===== src/rtl/reset_seq_pkg.sv =====
// Shared types and sizing helpers for the reset sequencer slice.
package reset_seq_pkg;

  typedef enum logic [2:0] {
    IDLE      = 3'd0,
    WAIT_LOCK = 3'd1,
    RELEASE   = 3'd2,
    DONE      = 3'd3,
    SHUTDOWN  = 3'd4
  } state_t;

  // Width of a counter that must hold values up to the largest of the three limits.
  function automatic int unsigned cnt_width(input int unsigned a,
                                            input int unsigned b,
                                            input int unsigned c);
    int unsigned m;
    m = a;
    if (b > m) m = b;
    if (c > m) m = c;
    return $clog2(m + 1);
  endfunction

endpackage


===== src/rtl/lock_filter.sv =====
// PLL lock synchroniser plus consecutive-high qualification counter.
module lock_filter
  import reset_seq_pkg::*;
#(
  parameter int unsigned LOCK_FILTER = 8
) (
  input  logic clk,
  input  logic sync_reset,
  input  logic pll_locked,
  input  logic enable,
  output logic pll_lk,
  output logic lock_ok
);

  localparam int unsigned FW = cnt_width(LOCK_FILTER, 1, 1);
  localparam logic [FW-1:0] LAST = FW'(LOCK_FILTER - 1);

  logic          meta;
  logic [FW-1:0] cnt;

  // lock_ok flags the cycle whose edge completes the LOCK_FILTER-th consecutive high.
  assign lock_ok = enable && pll_lk && (cnt == LAST);

  always_ff @(posedge clk) begin
    if (sync_reset) begin
      meta   <= 1'b0;
      pll_lk <= 1'b0;
      cnt    <= '0;
    end else begin
      meta   <= pll_locked;
      pll_lk <= meta;
      if (!enable || !pll_lk) begin
        cnt <= '0;
      end else if (!lock_ok) begin
        cnt <= cnt + 1'b1;
      end
    end
  end

endmodule


===== src/rtl/reset_sequencer.sv =====
// Ordered multi-domain reset release with lock qualification, lock-loss
// re-sequencing and software-requested reverse-order shutdown.
module reset_sequencer
  import reset_seq_pkg::*;
#(
  parameter int unsigned NUM_STAGES  = 3,
  parameter int unsigned MIN_ASSERT  = 16,
  parameter int unsigned LOCK_FILTER = 8,
  parameter int unsigned STAGE_DELAY = 32,
  parameter int unsigned CNT_WIDTH   = 8
) (
  input  logic                  clk,
  input  logic                  sync_reset,
  input  logic                  pll_locked,
  input  logic                  soft_reset_req,
  output logic [NUM_STAGES-1:0] stage_reset,
  output logic                  seq_done,
  output logic [2:0]            seq_state,
  output logic [CNT_WIDTH-1:0]  restart_count
);

  localparam int unsigned TW = cnt_width(MIN_ASSERT, LOCK_FILTER, STAGE_DELAY);
  localparam int unsigned IW = $clog2(NUM_STAGES + 1);
  localparam logic [TW-1:0] IDLE_LAST  = TW'(MIN_ASSERT - 1);
  localparam logic [TW-1:0] DELAY_LAST = TW'(STAGE_DELAY - 1);
  localparam logic [IW-1:0] LAST_STAGE = IW'(NUM_STAGES - 1);

  state_t                state, state_n;
  logic [TW-1:0]         timer, timer_n;
  logic [IW-1:0]         idx, idx_n;
  logic [NUM_STAGES-1:0] stage_n;
  logic                  done_n;
  logic                  restart;
  logic                  pll_lk;
  logic                  lock_ok;
  logic                  active;

  lock_filter #(
    .LOCK_FILTER(LOCK_FILTER)
  ) u_lock_filter (
    .clk       (clk),
    .sync_reset(sync_reset),
    .pll_locked(pll_locked),
    .enable    (state == WAIT_LOCK),
    .pll_lk    (pll_lk),
    .lock_ok   (lock_ok)
  );

  assign seq_state = state;
  assign active    = (state == RELEASE) || (state == DONE) || (state == SHUTDOWN);

  always_comb begin
    state_n = state;
    timer_n = timer;
    idx_n   = idx;
    stage_n = stage_reset;
    done_n  = seq_done;
    restart = 1'b0;

    // Lock loss overrides everything, including a coincident soft request.
    if (active && !pll_lk) begin
      state_n = IDLE;
      timer_n = '0;
      stage_n = '1;
      done_n  = 1'b0;
      restart = 1'b1;
    end else begin
      case (state)
        IDLE: begin
          stage_n = '1;
          done_n  = 1'b0;
          if (timer == IDLE_LAST) begin
            state_n = WAIT_LOCK;
            timer_n = '0;
          end else begin
            timer_n = timer + 1'b1;
          end
        end

        WAIT_LOCK: begin
          stage_n = '1;
          if (lock_ok) begin
            state_n = RELEASE;
            timer_n = '0;
            idx_n   = '0;
          end
        end

        RELEASE: begin
          if (soft_reset_req) begin
            timer_n = '0;
            if (idx == '0) begin
              state_n = IDLE;
              stage_n = '1;
              restart = 1'b1;
            end else begin
              state_n = SHUTDOWN;
            end
          end else if (timer == DELAY_LAST) begin
            timer_n = '0;
            idx_n   = idx + 1'b1;
            for (int unsigned k = 0; k < NUM_STAGES; k++) begin
              if (IW'(k) == idx) stage_n[k] = 1'b0;
            end
            if (idx == LAST_STAGE) begin
              state_n = DONE;
              done_n  = 1'b1;
            end
          end else begin
            timer_n = timer + 1'b1;
          end
        end

        DONE: begin
          stage_n = '0;
          if (soft_reset_req) begin
            state_n = SHUTDOWN;
            timer_n = '0;
            done_n  = 1'b0;
          end
        end

        SHUTDOWN: begin
          // idx counts released stages, so stage idx-1 is the next to reassert.
          if (timer == DELAY_LAST) begin
            timer_n = '0;
            idx_n   = idx - 1'b1;
            for (int unsigned k = 0; k < NUM_STAGES; k++) begin
              if (IW'(k + 1) == idx) stage_n[k] = 1'b1;
            end
            if (idx <= IW'(1)) begin
              state_n = IDLE;
              stage_n = '1;
              restart = 1'b1;
            end
          end else begin
            timer_n = timer + 1'b1;
          end
        end

        default: begin
          state_n = IDLE;
          timer_n = '0;
          stage_n = '1;
          done_n  = 1'b0;
        end
      endcase
    end
  end

  always_ff @(posedge clk) begin
    if (sync_reset) begin
      state         <= IDLE;
      timer         <= '0;
      idx           <= '0;
      stage_reset   <= '1;
      seq_done      <= 1'b0;
      restart_count <= '0;
    end else begin
      state       <= state_n;
      timer       <= timer_n;
      idx         <= idx_n;
      stage_reset <= stage_n;
      seq_done    <= done_n;
      if (restart && (restart_count != '1)) restart_count <= restart_count + 1'b1;
    end
  end

endmodule


===== config.mk =====
export PLATFORM = asap7
export DESIGN_NAME = reset_sequencer
export DESIGN_NICKNAME = d
export VERILOG_FILES = /design/src/rtl/reset_seq_pkg.sv /design/src/rtl/lock_filter.sv /design/src/rtl/reset_sequencer.sv
export SDC_FILE = /design/constraint.sdc
export NUM_CORES = 1
export LEC_CHECK = 0
export ABC_CLOCK_PERIOD_IN_PS = 421
export BUFFER_PORTS_ARGS = -buffer_cell BUFx2_ASAP7_75t_R
export CAP_MARGIN = 30
export CORE_ASPECT_RATIO = 0.7
export CORE_MARGIN = 1.2
export CORE_UTILIZATION = 45
export CORNER = WC
export DETAILED_ROUTE_END_ITERATION = 8
export PLACE_DENSITY = 0.68
export SYNTH_ARGS = -nofsm -noshare
export SYNTH_HDL_FRONTEND = slang
export SYNTH_SLANG_ARGS = --single-unit

===== constraint.sdc =====
# times in ps, capacitances in fF
create_clock -name clk -period 421 [get_ports clk]
set_input_delay 84.2 -clock clk [delete_from_list [all_inputs] [get_ports clk]]
set_output_delay 84.2 -clock clk [all_outputs]
set_load 1 [all_outputs]

### Word-level counts from Yosys, hierarchy flattened

Cells that the tools add are included.

* bits in registers: 29
* output and inout port bits: 15
* word-level logic and storage cells: 114

* add/subtract/negate cells: 5
* order comparisons: 1
* equality and inequality tests: 29
* mux-type cells: 44
* bitwise logic cells: 2
* reduce and logical (&&, ||, !) cells: 22

Operators by type and width (number)
* $mux 3: 14
* $mux 6: 5
* $pmux 6 s5: 1
* $mux 1: 15
* $ne 3x2->1 const B: 5
* $pmux 3 s5: 1
* $reduce_and 5->1: 3
* $ne 2x1->1 const B: 5
* $ne 3x1->1 const B: 3
* $pmux 3 s3: 1
* $add 8x1->8 const B: 1
* $mux 2: 4
* $ne 2x2->1 const B: 4
* $ne 8x8->1 const B: 1
* $reduce_and 7->1: 1
* $add 6x1->6 const B: 1
* $eq 3x2->1 const B: 2
* $eq 6x4->1 const B: 1
* $eq 6x5->1 const B: 1
* $pmux 2 s3: 1
* $reduce_and 6->1: 1
* $reduce_or 2->1: 3
* $add 4x1->4 const B: 1
* $eq 2x2->1 const A: 2
* 19 further kinds: 26

### Logic depth before layout (Yosys ltp)

Gate-level depths: netlist of the first run.

* depth in word-level cells: 6
* depth in mapped cells: 10
* gate-level depth less buffers: 6

### Cells and area by module

Synthesis of the first run repeated with hierarchy kept, for this count alone.

* cell total of the unflattened synthesis: 224
* area, all modules: 27.585 um^2

By module, submodules not included
* reset_sequencer: times used 1, cells an instance 197, area each 24.072 um^2
* lock_filter: times used 1, cells an instance 27, area each 3.514 um^2

### Worst setup path before layout of the first run

OpenSTA, ideal clock, no wires.

* path type: reg-to-reg
* start point: register restart_count[0]
* end point: register restart_count[2]
* arrival: 457.3 ps
* path slack: -44.2 ps
* stages on the path, launching flop included: 10
* cells stage by stage: DFFHQNx1 > BUFx6f > OR5x2 > OR2x2 > OR3x1 > OAI21x1 > BUFx6f > OAI21x1 > OA211x2 > BUFx6f

* longest elaborated chain between the ends: 2
* elaborated cells on any way between the ends: 3

Ends and longest elaborated chain
* start: declaration: RTL line reset_sequencer.sv:19 `output logic [CNT_WIDTH-1:0] restart_count`
* start signal: assignment: RTL line reset_sequencer.sv:165 `if (restart && (restart_count != '1)) restart_count <= restart_count + 1'b1;`
* branches (longest 2 deep; another with $add 8x1->8)

Several ways; the timed one is not identified.
A chain may end at the register's enable or synchronous reset.

### Final worst setup path of the first run

* start point: register timer[2]
* end point: register state[2] (netlist: seq_state[2])

* longest elaborated chain between the ends: 3
* elaborated cells on any way between the ends: 6

Ends and longest elaborated chain
* start: declaration: RTL line reset_sequencer.sv:29 `logic [TW-1:0] timer, timer_n;`
* start signal: assignment: RTL line reset_sequencer.sv:161 `timer <= timer_n;`
* $eq 6x5->1 / $eq 6x4->1 (equally long branches): RTL line reset_sequencer.sv:99, reset_sequencer.sv:125, reset_sequencer.sv:72
* $ne 3x2->1 (no source line), or another cell as far along
* $reduce_and 7->1 (no source line) *
* end signal: assignment: RTL line reset_sequencer.sv:160 `state <= state_n;`
* end: declaration: RTL line reset_sequencer.sv:28 `state_t state, state_n;`

Mark *: on every way between the ends. The rest lies on a longest branch, timed or not.

==> impl_metrics.ini, run 1 <==
[floorplanning]
start_util_pct = 46.51
core_area_sq_um = 56.34
die_h_um = 8.784
fp.dieW_um = 11.52
die_area_sq_um = 101.2
io_pins = 19
num_rows = 23

[power_and_ir_drop]
peakVddDrop_v = 0.003730
swShare_pct = 35.70
switchingPower_mw = 0.09971
power_density_nw_per_um2 = 8934
total_leakage_power_nw = 441.4
pwr-share-seq_pct = 28.8
pwr-share-comb_pct = 50.9
clock_power_share_pct = 20.3
cell_internal_pwr_mw = 0.1791
total_power_mw = 0.2793

[critical_path]
crit_path_top_delay_cell = DFFHQNx1
endpoint_kind = register
slowest_delay_ps = 88
worstPathRequired_ps = 478
worstReg2RegEnd = seq_state[2]
reg2reg_from = timer[2]
critical_path_class = register to register
r2r_slack_ps = -5
cp.arrival_ps = 482
start_kind = register
path_cells = OR4x1, OR3x1, OA21x2, OR4x2, NAND2x1, AND3x1
cp_max_fo = 5
r2r_cells = 6

[timing]
post-route-period-util_pct = 101.1
tightest_slew_ps = 99.86
finalHoldViolCount = 0
timing.fmax_mhz = 2350
tns_ps = -16.68
maxSlewHeadroom_pct = 68.79
skew_ps = 6.580
fin_crit_ps = 425.6
setup_viol = 5
worst_slack_ps = -4.622
slew_viol_final = 0
grt_setup_unrepaired = true

[cells_and_area]
diodes = 0
fillers = 286
syn_to_final_growth_pct = 19.31
drive_gt1_share_pct = 46.97
multiInputGateArea_sq_um = 14.83
final_nets = 267
final-seq-area_sq_um = 8.456

[worst_hold_path]
hold_class = input pin to register
hold_depth = 2
hold_end = restart_count[7]
min-delay-start = sync_reset

[clock_network]
cts-htree-levels = 2
cts_tree = built
clkSlewWorstSetupHoldPaths_ps = 49
cts.sinks = 29
clk_path_buf_depth = 2
clockRootBuffer = BUFx2
clock_latency_ps = 78
cts_buffers = 5

[detailed_routing]
post_drt_wl_per_cell_um = 1.635
drc = 0
drt-pass1-iter-count = 2
ant_nets = 0
wl_um = 507
drtIter0Drc = 51
via_count = 2088
via_per_inst = 6.735

[yosys]
synth_top_flop_cell = DFFHQNx1
synth_top_area_share_pct = 32.28
ys_top_cells_by_area = DFFHQNx1 (32%), OA21x2 (5.8%), OA211x2 (5.3%)
syn-cell-area_sq_um = 26.20
ys_warn_count = 1
syn-num-nets = 219
synth_cell_types = 35
synth_seq_cells = 29
yosysMostFrequentCell = DFFHQNx1
synth_top_area_cell = DFFHQNx1
yosys-top-cells-count = DFFHQNx1 (29), INVx1 (23), NAND2x1 (15), OA21x2 (15), OR3x1 (13)
async_reset_ff_share_pct = 0
syn_inst = 215
syn-mean-instance-area_sq_um = 0.1219
synth_seq_area_share_pct = 32.28

[global_routing]
grt_pass1_wl_um = 806
grt_overflow = 0
grt_max_degree = 11
track_usage_pct = 6.174
grt_pass1_vias = 1752

[outcome]
violations = setup timing
status = finished, violations left

[place]
place_worst_setup_slack_ps = -2.469
io_buffers = 18
place_hpwl_um = 395.1
gp_congestion = 0.5903

[flow_run]
drv_cap = 0
[stage by stage]
stage	instance area [sq um]	utilization [%]	hold slack [ps]	instances
after floorplan	26.30	-	70.20	215
after global placement	29.86	53.00	71.67	297
after detailed placement	29.86	53.00	73.85	297
after CTS	31.03	55.07	22.24	307
after global routing	31.26	55.49	20.92	310
final	31.26	55.49	22.97	310
[flip-flops by register name (all words and copies together) (netlist names)]
name                  cells
idx                       2
restart_count             8
seq_done                  1
seq_state                 3
stage_reset               3
timer                     6
u_lock_filter.cnt         4
u_lock_filter.meta        1
u_lock_filter.pll_lk      1
[what timing repair did]
item / 4_1_cts / 5_1_grt
setup buffers: 2 / 3
pin swaps: 8 / 7
hold buffers: 0 / 0
gates resized for setup: 2 / 1
endpoints found under the setup margin: 7 / 13
[worst max-delay path by stage]
stage,slack [ps],cells past startpoint,from,endpoint
global placement,0.3,6,timer[3],seq_state[1]
detailed placement,-2,6,timer[3],seq_state[0]
CTS,-5,6,timer[2],seq_state[0]
global route,-20,6,timer[2],seq_state[2]
finish,-5,6,timer[2],seq_state[2]
floorplan,-35,9,restart_count[0],restart_count[2]
[area by class of cell]
type                    instances  share of cell area (%)
inverters                      25                   3.591
repair buffers                 60                   14.46
clock inverters                 1                  0.2332
clock buffers                   7                   2.938
well taps                      46                   4.291
multi-input cells             142                   47.43
flip-flops and latches         29                   27.05
[placed cells by master (no fill, tap or decap), drive strengths merged]
cell type   n
AND2        9
AND3       12
AND4        5
AND5        1
AO21        8
AO211       1
AO22        1
AO221       2
AO32        1
AOI21       2
AOI211      4
BUF        67
DFFHQN     29
INV        26
NAND2      15
NOR2        8
NOR3        2
OA21       15
OA211      12
OA22        1
OAI21      11
OR2         9
OR3        13
OR4         7
OR5         1
XNOR2       1
XOR2        1
[critical path: cells and delay by family, from the launching register on]
family	cells	cell delay (ps)
AOI/OAI and AO/OA	1	36
and+or+nand+nor	5	279
DFF	1	88
[power by group through the flow]
stage               clock [mW]  sequential (mW)  combinational, mW
floorplan                    0           0.0832              0.117
global placement             0           0.0833              0.138
detailed placement           0           0.0834              0.139
CTS                     0.0568           0.0805              0.140
global route            0.0589           0.0808              0.149
finish                  0.0568           0.0804              0.142
[kinds of logic (layout without fill, tap and decap cells)]
| kind of cell | Yosys count | count (layout) | synth area share [%] |
|---|---|---|---|
| flip-flops | 29 | 29 | 32.28 |
| AO/OA/AOI/OAI | 58 | 58 | 25.82 |
| AND/OR/NAND/NOR | 82 | 82 | 29.49 |
| buffers and inverters | 44 | 93 | 11.19 |
| XOR/XNOR | 2 | 2 | 1.224 |
[layer usage]
layer  wire length, um  vias up  global-route usage, %
M2                 226     1094                  16.09
M6                   0        0                      0
M1                   -      836                      -
M3                 208      139                  9.750
M4                  57       19                  2.465
M5                  15        0                  2.082
M7                   0        -                      0
Note: power is estimated with default switching activity, not from simulation.
==> run 2: changes to the inputs <==
--- a/config.mk
+++ b/config.mk
@@ -8,12 +8,14 @@
 export ABC_CLOCK_PERIOD_IN_PS = 421
 export BUFFER_PORTS_ARGS = -buffer_cell BUFx2_ASAP7_75t_R
 export CAP_MARGIN = 30
+export CELL_PAD_IN_SITES_DETAIL_PLACEMENT = 0
+export CELL_PAD_IN_SITES_GLOBAL_PLACEMENT = 1
 export CORE_ASPECT_RATIO = 0.7
 export CORE_MARGIN = 1.2
-export CORE_UTILIZATION = 45
+export CORE_UTILIZATION = 42
 export CORNER = WC
 export DETAILED_ROUTE_END_ITERATION = 8
-export PLACE_DENSITY = 0.68
+export PLACE_DENSITY_LB_ADDON = 0.1
 export SYNTH_ARGS = -nofsm -noshare
 export SYNTH_HDL_FRONTEND = slang
 export SYNTH_SLANG_ARGS = --single-unit
==> impl_metrics.ini, run 2 (synthesis gave the netlist of run 1 again) <==
[cells_and_area]
layout_common_cells = BUFx2 (61), DFFHQNx1 (29), INVx1 (22)
regMostFlops = restart_count
multiInputGateArea_sq_um = 14.84
fin_area_sq_um = 31.22
largest_reg_flops = 8
post-route-util_pct = 53.50
instances_no_fill = 311
final_common_cell = BUFx2
largestRegisters = restart_count: 8 flops, timer: 6 flops, u_lock_filter.cnt: 4 flops
final_nets = 268
drive_gt1_share_pct = 47.92
final-seq-area_sq_um = 8.456
syn_to_final_growth_pct = 19.14
diodes = 0
fillers = 306

[floorplanning]
start_util_pct = 44.90
io_pins = 19
die_h_um = 9.008
fp.dieW_um = 11.84
core_area_sq_um = 58.35
num_rows = 23
die_area_sq_um = 106.7

[timing]
timing.fmax_mhz = 2357
tns_ps = -6.434
skew_ps = 6.380
finalHoldViolCount = 0
tightest_slew_ps = 102.3
grt_setup_unrepaired = true
fin_crit_ps = 424.2
worst_slack_ps = -3.221
maxSlewHeadroom_pct = 68.04
post-route-period-util_pct = 100.8
setup_viol = 2
slew_viol_final = 0

[power_and_ir_drop]
switchingPower_mw = 0.09818
power_density_nw_per_um2 = 8670
pwr-share-comb_pct = 52.9
swShare_pct = 36.28
total_leakage_power_nw = 441.0
cell_internal_pwr_mw = 0.1720
peakVddDrop_v = 0.003550
clock_power_share_pct = 17.2
pwr-share-seq_pct = 29.8

[critical_path]
path_cells = OR4x1, OR3x1, OA21x2, OR4x2, NAND2x1, AND3x1
r2r_slack_ps = -3
reg2reg_from = timer[2]
start_kind = register
slowest_delay_ps = 89
r2r_cells = 6
crit_path_top_delay_cell = DFFHQNx1
worstReg2RegEnd = seq_state[2]
critPathLaunch = timer[2]
critPathTopFamily = simple AND/OR/NAND/NOR gates
cp.arrival_ps = 479
endpoint_kind = register
worstPathRequired_ps = 476
crit_end = seq_state[2]
critical_path_class = register to register
cp_num_buf_inv = 0
cp_num_cells = 6
cp_max_fo = 5

[detailed_routing]
ant_nets = 0
drtIter0Drc = 27
wl_um = 522
post_drt_wl_per_cell_um = 1.678
via_count = 2014
drt-pass1-iter-count = 3
drc = 0
via_per_inst = 6.476

[clock_network]
cts.sinks = 29
cts_hold_buf = 0
clk_path_buf_depth = 2
clkSlewWorstSetupHoldPaths_ps = 46
cts_buffers = 5
clockRootBuffer = BUFx2
cts_tree = built
clock_latency_ps = 75
cts-htree-levels = 2

[worst_hold_path]
hold_class = input pin to register
hold_depth = 2

[global_routing]
grt_overflow = 0
grt_pass1_vias = 1873
grt_max_degree = 13
grt_pass1_wl_um = 862
track_usage_pct = 6.429

[place]
numPlacedInstances = 296
gp_congestion = 0.5590
place_hpwl_um = 410.9
placed_cell_area_sq_um = 29.83
io_buffers = 18

[flow_run]
drv_cap = 0

[outcome]
violations = setup timing
status = finished, violations left
run 2: power groups by stage:
stage                     logic (mW)  clock network (mW)  registers (mW)
after floorplan                0.117                   0          0.0832
after global placement         0.139                   0          0.0837
after detailed placement       0.140                   0          0.0835
after CTS                      0.142              0.0474          0.0807
after global routing           0.151              0.0500          0.0812
final                          0.143              0.0466          0.0808
run 2: cell type report:
class | instances | share of cell area [%]
repair buffers | 61 | 14.85
well taps | 46 | 4.297
flip-flops and latches | 29 | 27.09
inverters | 25 | 3.643
multi-input cells | 142 | 47.55
clock buffers | 8 | 2.569
run 2: repair_timing:
action                     CTS  global route
setup buffers                3             4
setup endpoints to repair    8            10
hold endpoints to repair     0             0
gates resized for setup      1             3
pin swaps                    4            13
run 2: routing by layer:
| metal | track usage (%) | wire [um] |
|---|---|---|
| M7 | 0 | 0 |
| M6 | 0 | 0 |
| M5 | 2.145 | 12 |
| M4 | 2.584 | 60 |
| M3 | 10.84 | 213 |
| M2 | 16.00 | 236 |
run 2: worst reg2reg max path: stages, from the launching register on:
cell and delay (ps):
DFFHQNx1 89, OR4x1 81, OR3x1 56, OA21x2 36, OR4x2 80, NAND2x1 23
AND3x1 39
run 2: stage by stage:
stage | power, mW | hold slack (ps) | setup slack [ps]
floorplan | 0.2004 | 70.20 | -35.22
global placement | 0.2232 | 73.28 | -4.085
detailed placement | 0.2231 | 73.25 | -10.13
CTS | 0.2696 | 24.42 | -2.788
global route | 0.2822 | 20.19 | -14.08
finish | 0.2706 | 25.49 | -3.221
run 2: how the worst min path moves through the flow:
stage                             startpoint                   end  slack [ps]
after floorplan           u_lock_filter.meta  u_lock_filter.pll_lk          70
after global placement    u_lock_filter.meta  u_lock_filter.pll_lk          73
after detailed placement  u_lock_filter.meta  u_lock_filter.pll_lk          73
after CTS                         sync_reset      restart_count[7]          24
after global routing              sync_reset      restart_count[7]          20
final                             sync_reset      restart_count[7]          25
==> run 3: changes to the inputs <==
--- a/config.mk
+++ b/config.mk
@@ -16,6 +16,7 @@
 export CORNER = WC
 export DETAILED_ROUTE_END_ITERATION = 8
 export PLACE_DENSITY_LB_ADDON = 0.1
+export SKIP_CTS_REPAIR_TIMING = 1
 export SYNTH_ARGS = -nofsm -noshare
 export SYNTH_HDL_FRONTEND = slang
 export SYNTH_SLANG_ARGS = --single-unit
==> impl_metrics.ini, run 3 (synthesis gave the netlist of run 1 again) <==
[place]
gp_congestion = 0.5590
io_buffers = 18
numPlacedInstances = 296
place_hpwl_um = 410.9
place_worst_setup_slack_ps = -10.13

[clock_network]
cts.sinks = 29
clock_latency_ps = 76
cts_buffers = 5
clockRootBuffer = BUFx2
cts-htree-levels = 2
clk_path_buf_depth = 2
cts_tree = built
clkSlewWorstSetupHoldPaths_ps = 46

[floorplanning]
fp.dieW_um = 11.84
start_util_pct = 44.90
die_h_um = 9.008
core_area_sq_um = 58.35
io_pins = 19
die_area_sq_um = 106.7
num_rows = 23

[detailed_routing]
post_drt_wl_per_cell_um = 1.678
drc = 0
drtIter0Drc = 18
highest_layer = M5
ant_nets = 0
wl_um = 522
via_count = 2022
m2_length_um = 239
dr_wl_m4_um = 55
wl_m3_um = 215
drt-pass1-iter-count = 3
via_per_inst = 6.502

[timing]
timing.fmax_mhz = 2323
skew_ps = 6.747
setup_viol = 8
maxSlewHeadroom_pct = 67.76
worst_slack_ps = -9.407
fin_crit_ps = 430.4
slew_viol_final = 0
grt_setup_unrepaired = true
tightest_slew_ps = 103.2
finalHoldViolCount = 0
post-route-period-util_pct = 102.2

[flow_run]
drv_cap = 0

[global_routing]
track_usage_pct = 6.402
grt_pass1_vias = 1852
grt_overflow = 0
grt_max_degree = 13
grt_pass1_wl_um = 857

[critical_path]
cp_max_fo = 5
worstPathRequired_ps = 480
endpoint_kind = register
start_kind = register
critical_path_class = register to register
cp.arrival_ps = 489

[cells_and_area]
diodes = 0
final_common_cell = BUFx2
regMostFlops = restart_count
instances_no_fill = 311
syn_to_final_growth_pct = 18.98
layout_common_cells = BUFx2 (63), DFFHQNx1 (29), INVx1 (23)
largest_reg_flops = 8
drive_gt1_share_pct = 47.55
final_nets = 268
largestRegisters = restart_count: 8 flops, timer: 6 flops, u_lock_filter.cnt: 4 flops
post-route-util_pct = 53.42

[power_and_ir_drop]
peakVddDrop_v = 0.003553
total_leakage_power_nw = 438.5
power_density_nw_per_um2 = 8711
total_power_mw = 0.2715

[worst_hold_path]
hold_class = input pin to register

[outcome]
status = finished, violations left
violations = setup timing
run 3: cell types whose count changed in the layout (fill, tap and decap cells not counted):
cell,before,now
BUFx2,61,63
BUFx3,3,1
INVx1,22,23
INVx2,3,2
run 3: report_power, final:
group / switching (mW) / internal (mW) / total [mW]
Clock: 0.0226 / 0.0239 / 0.0466
Combinational: 0.0712 / 0.0728 / 0.144
Sequential: 0.00463 / 0.0760 / 0.0807
Total: 0.0984 / 0.173 / 0.272
run 3: routing by layer:
metal | up-vias | global-route usage (%)
M1 | 838 | -
M2 | 1052 | 16.04
M3 | 118 | 10.69
M4 | 14 | 2.584
M5 | 0 | 2.145
M6 | 0 | 0
M7 | - | 0
run 3: worst paths after layout:
| kind | start | end | slack (ps) | depth (start not counted) |
|---|---|---|---|---|
| setup / recovery | timer[0] | seq_done | -9 | 6 |
| hold / removal | sync_reset | restart_count[7] | 26 | 2 |
| setup reg to reg | timer[0] | seq_done | -9 | 6 |
| hold reg to reg | u_lock_filter.meta | u_lock_filter.pll_lk | 73 | 1 |
run 3: critical path, stage by stage (launching register included):
cell and delay [ps]:
DFFHQNx1 88, OR4x1 84, BUFx2 42, OR4x1 65
OR3x1 54, NAND2x1 19, AND5x1 62
run 3: layout make-up:
class                           instances  area (sq um)
Fill cell                             308         27.18
Multi-Input combinational cell        142         14.84
Sequential cell                        29         8.456
Timing Repair Buffer                   61         4.607
Tap cell                               46         1.341
Inverter                               25         1.123
Clock buffer                            8        0.8019
run 3: stage by stage:
| stage | instance area (sq um) | setup TNS [ps] | hold WS (ps) |
|---|---|---|---|
| after floorplan | 26.30 | -247.5 | 70.20 |
| after global placement | 29.83 | -9.906 | 73.28 |
| after detailed placement | 29.83 | -48.14 | 73.25 |
| after CTS | 30.63 | -78.16 | 24.42 |
| after global routing | 31.17 | -128.4 | 20.19 |
| final | 31.17 | -33.53 | 25.66 |
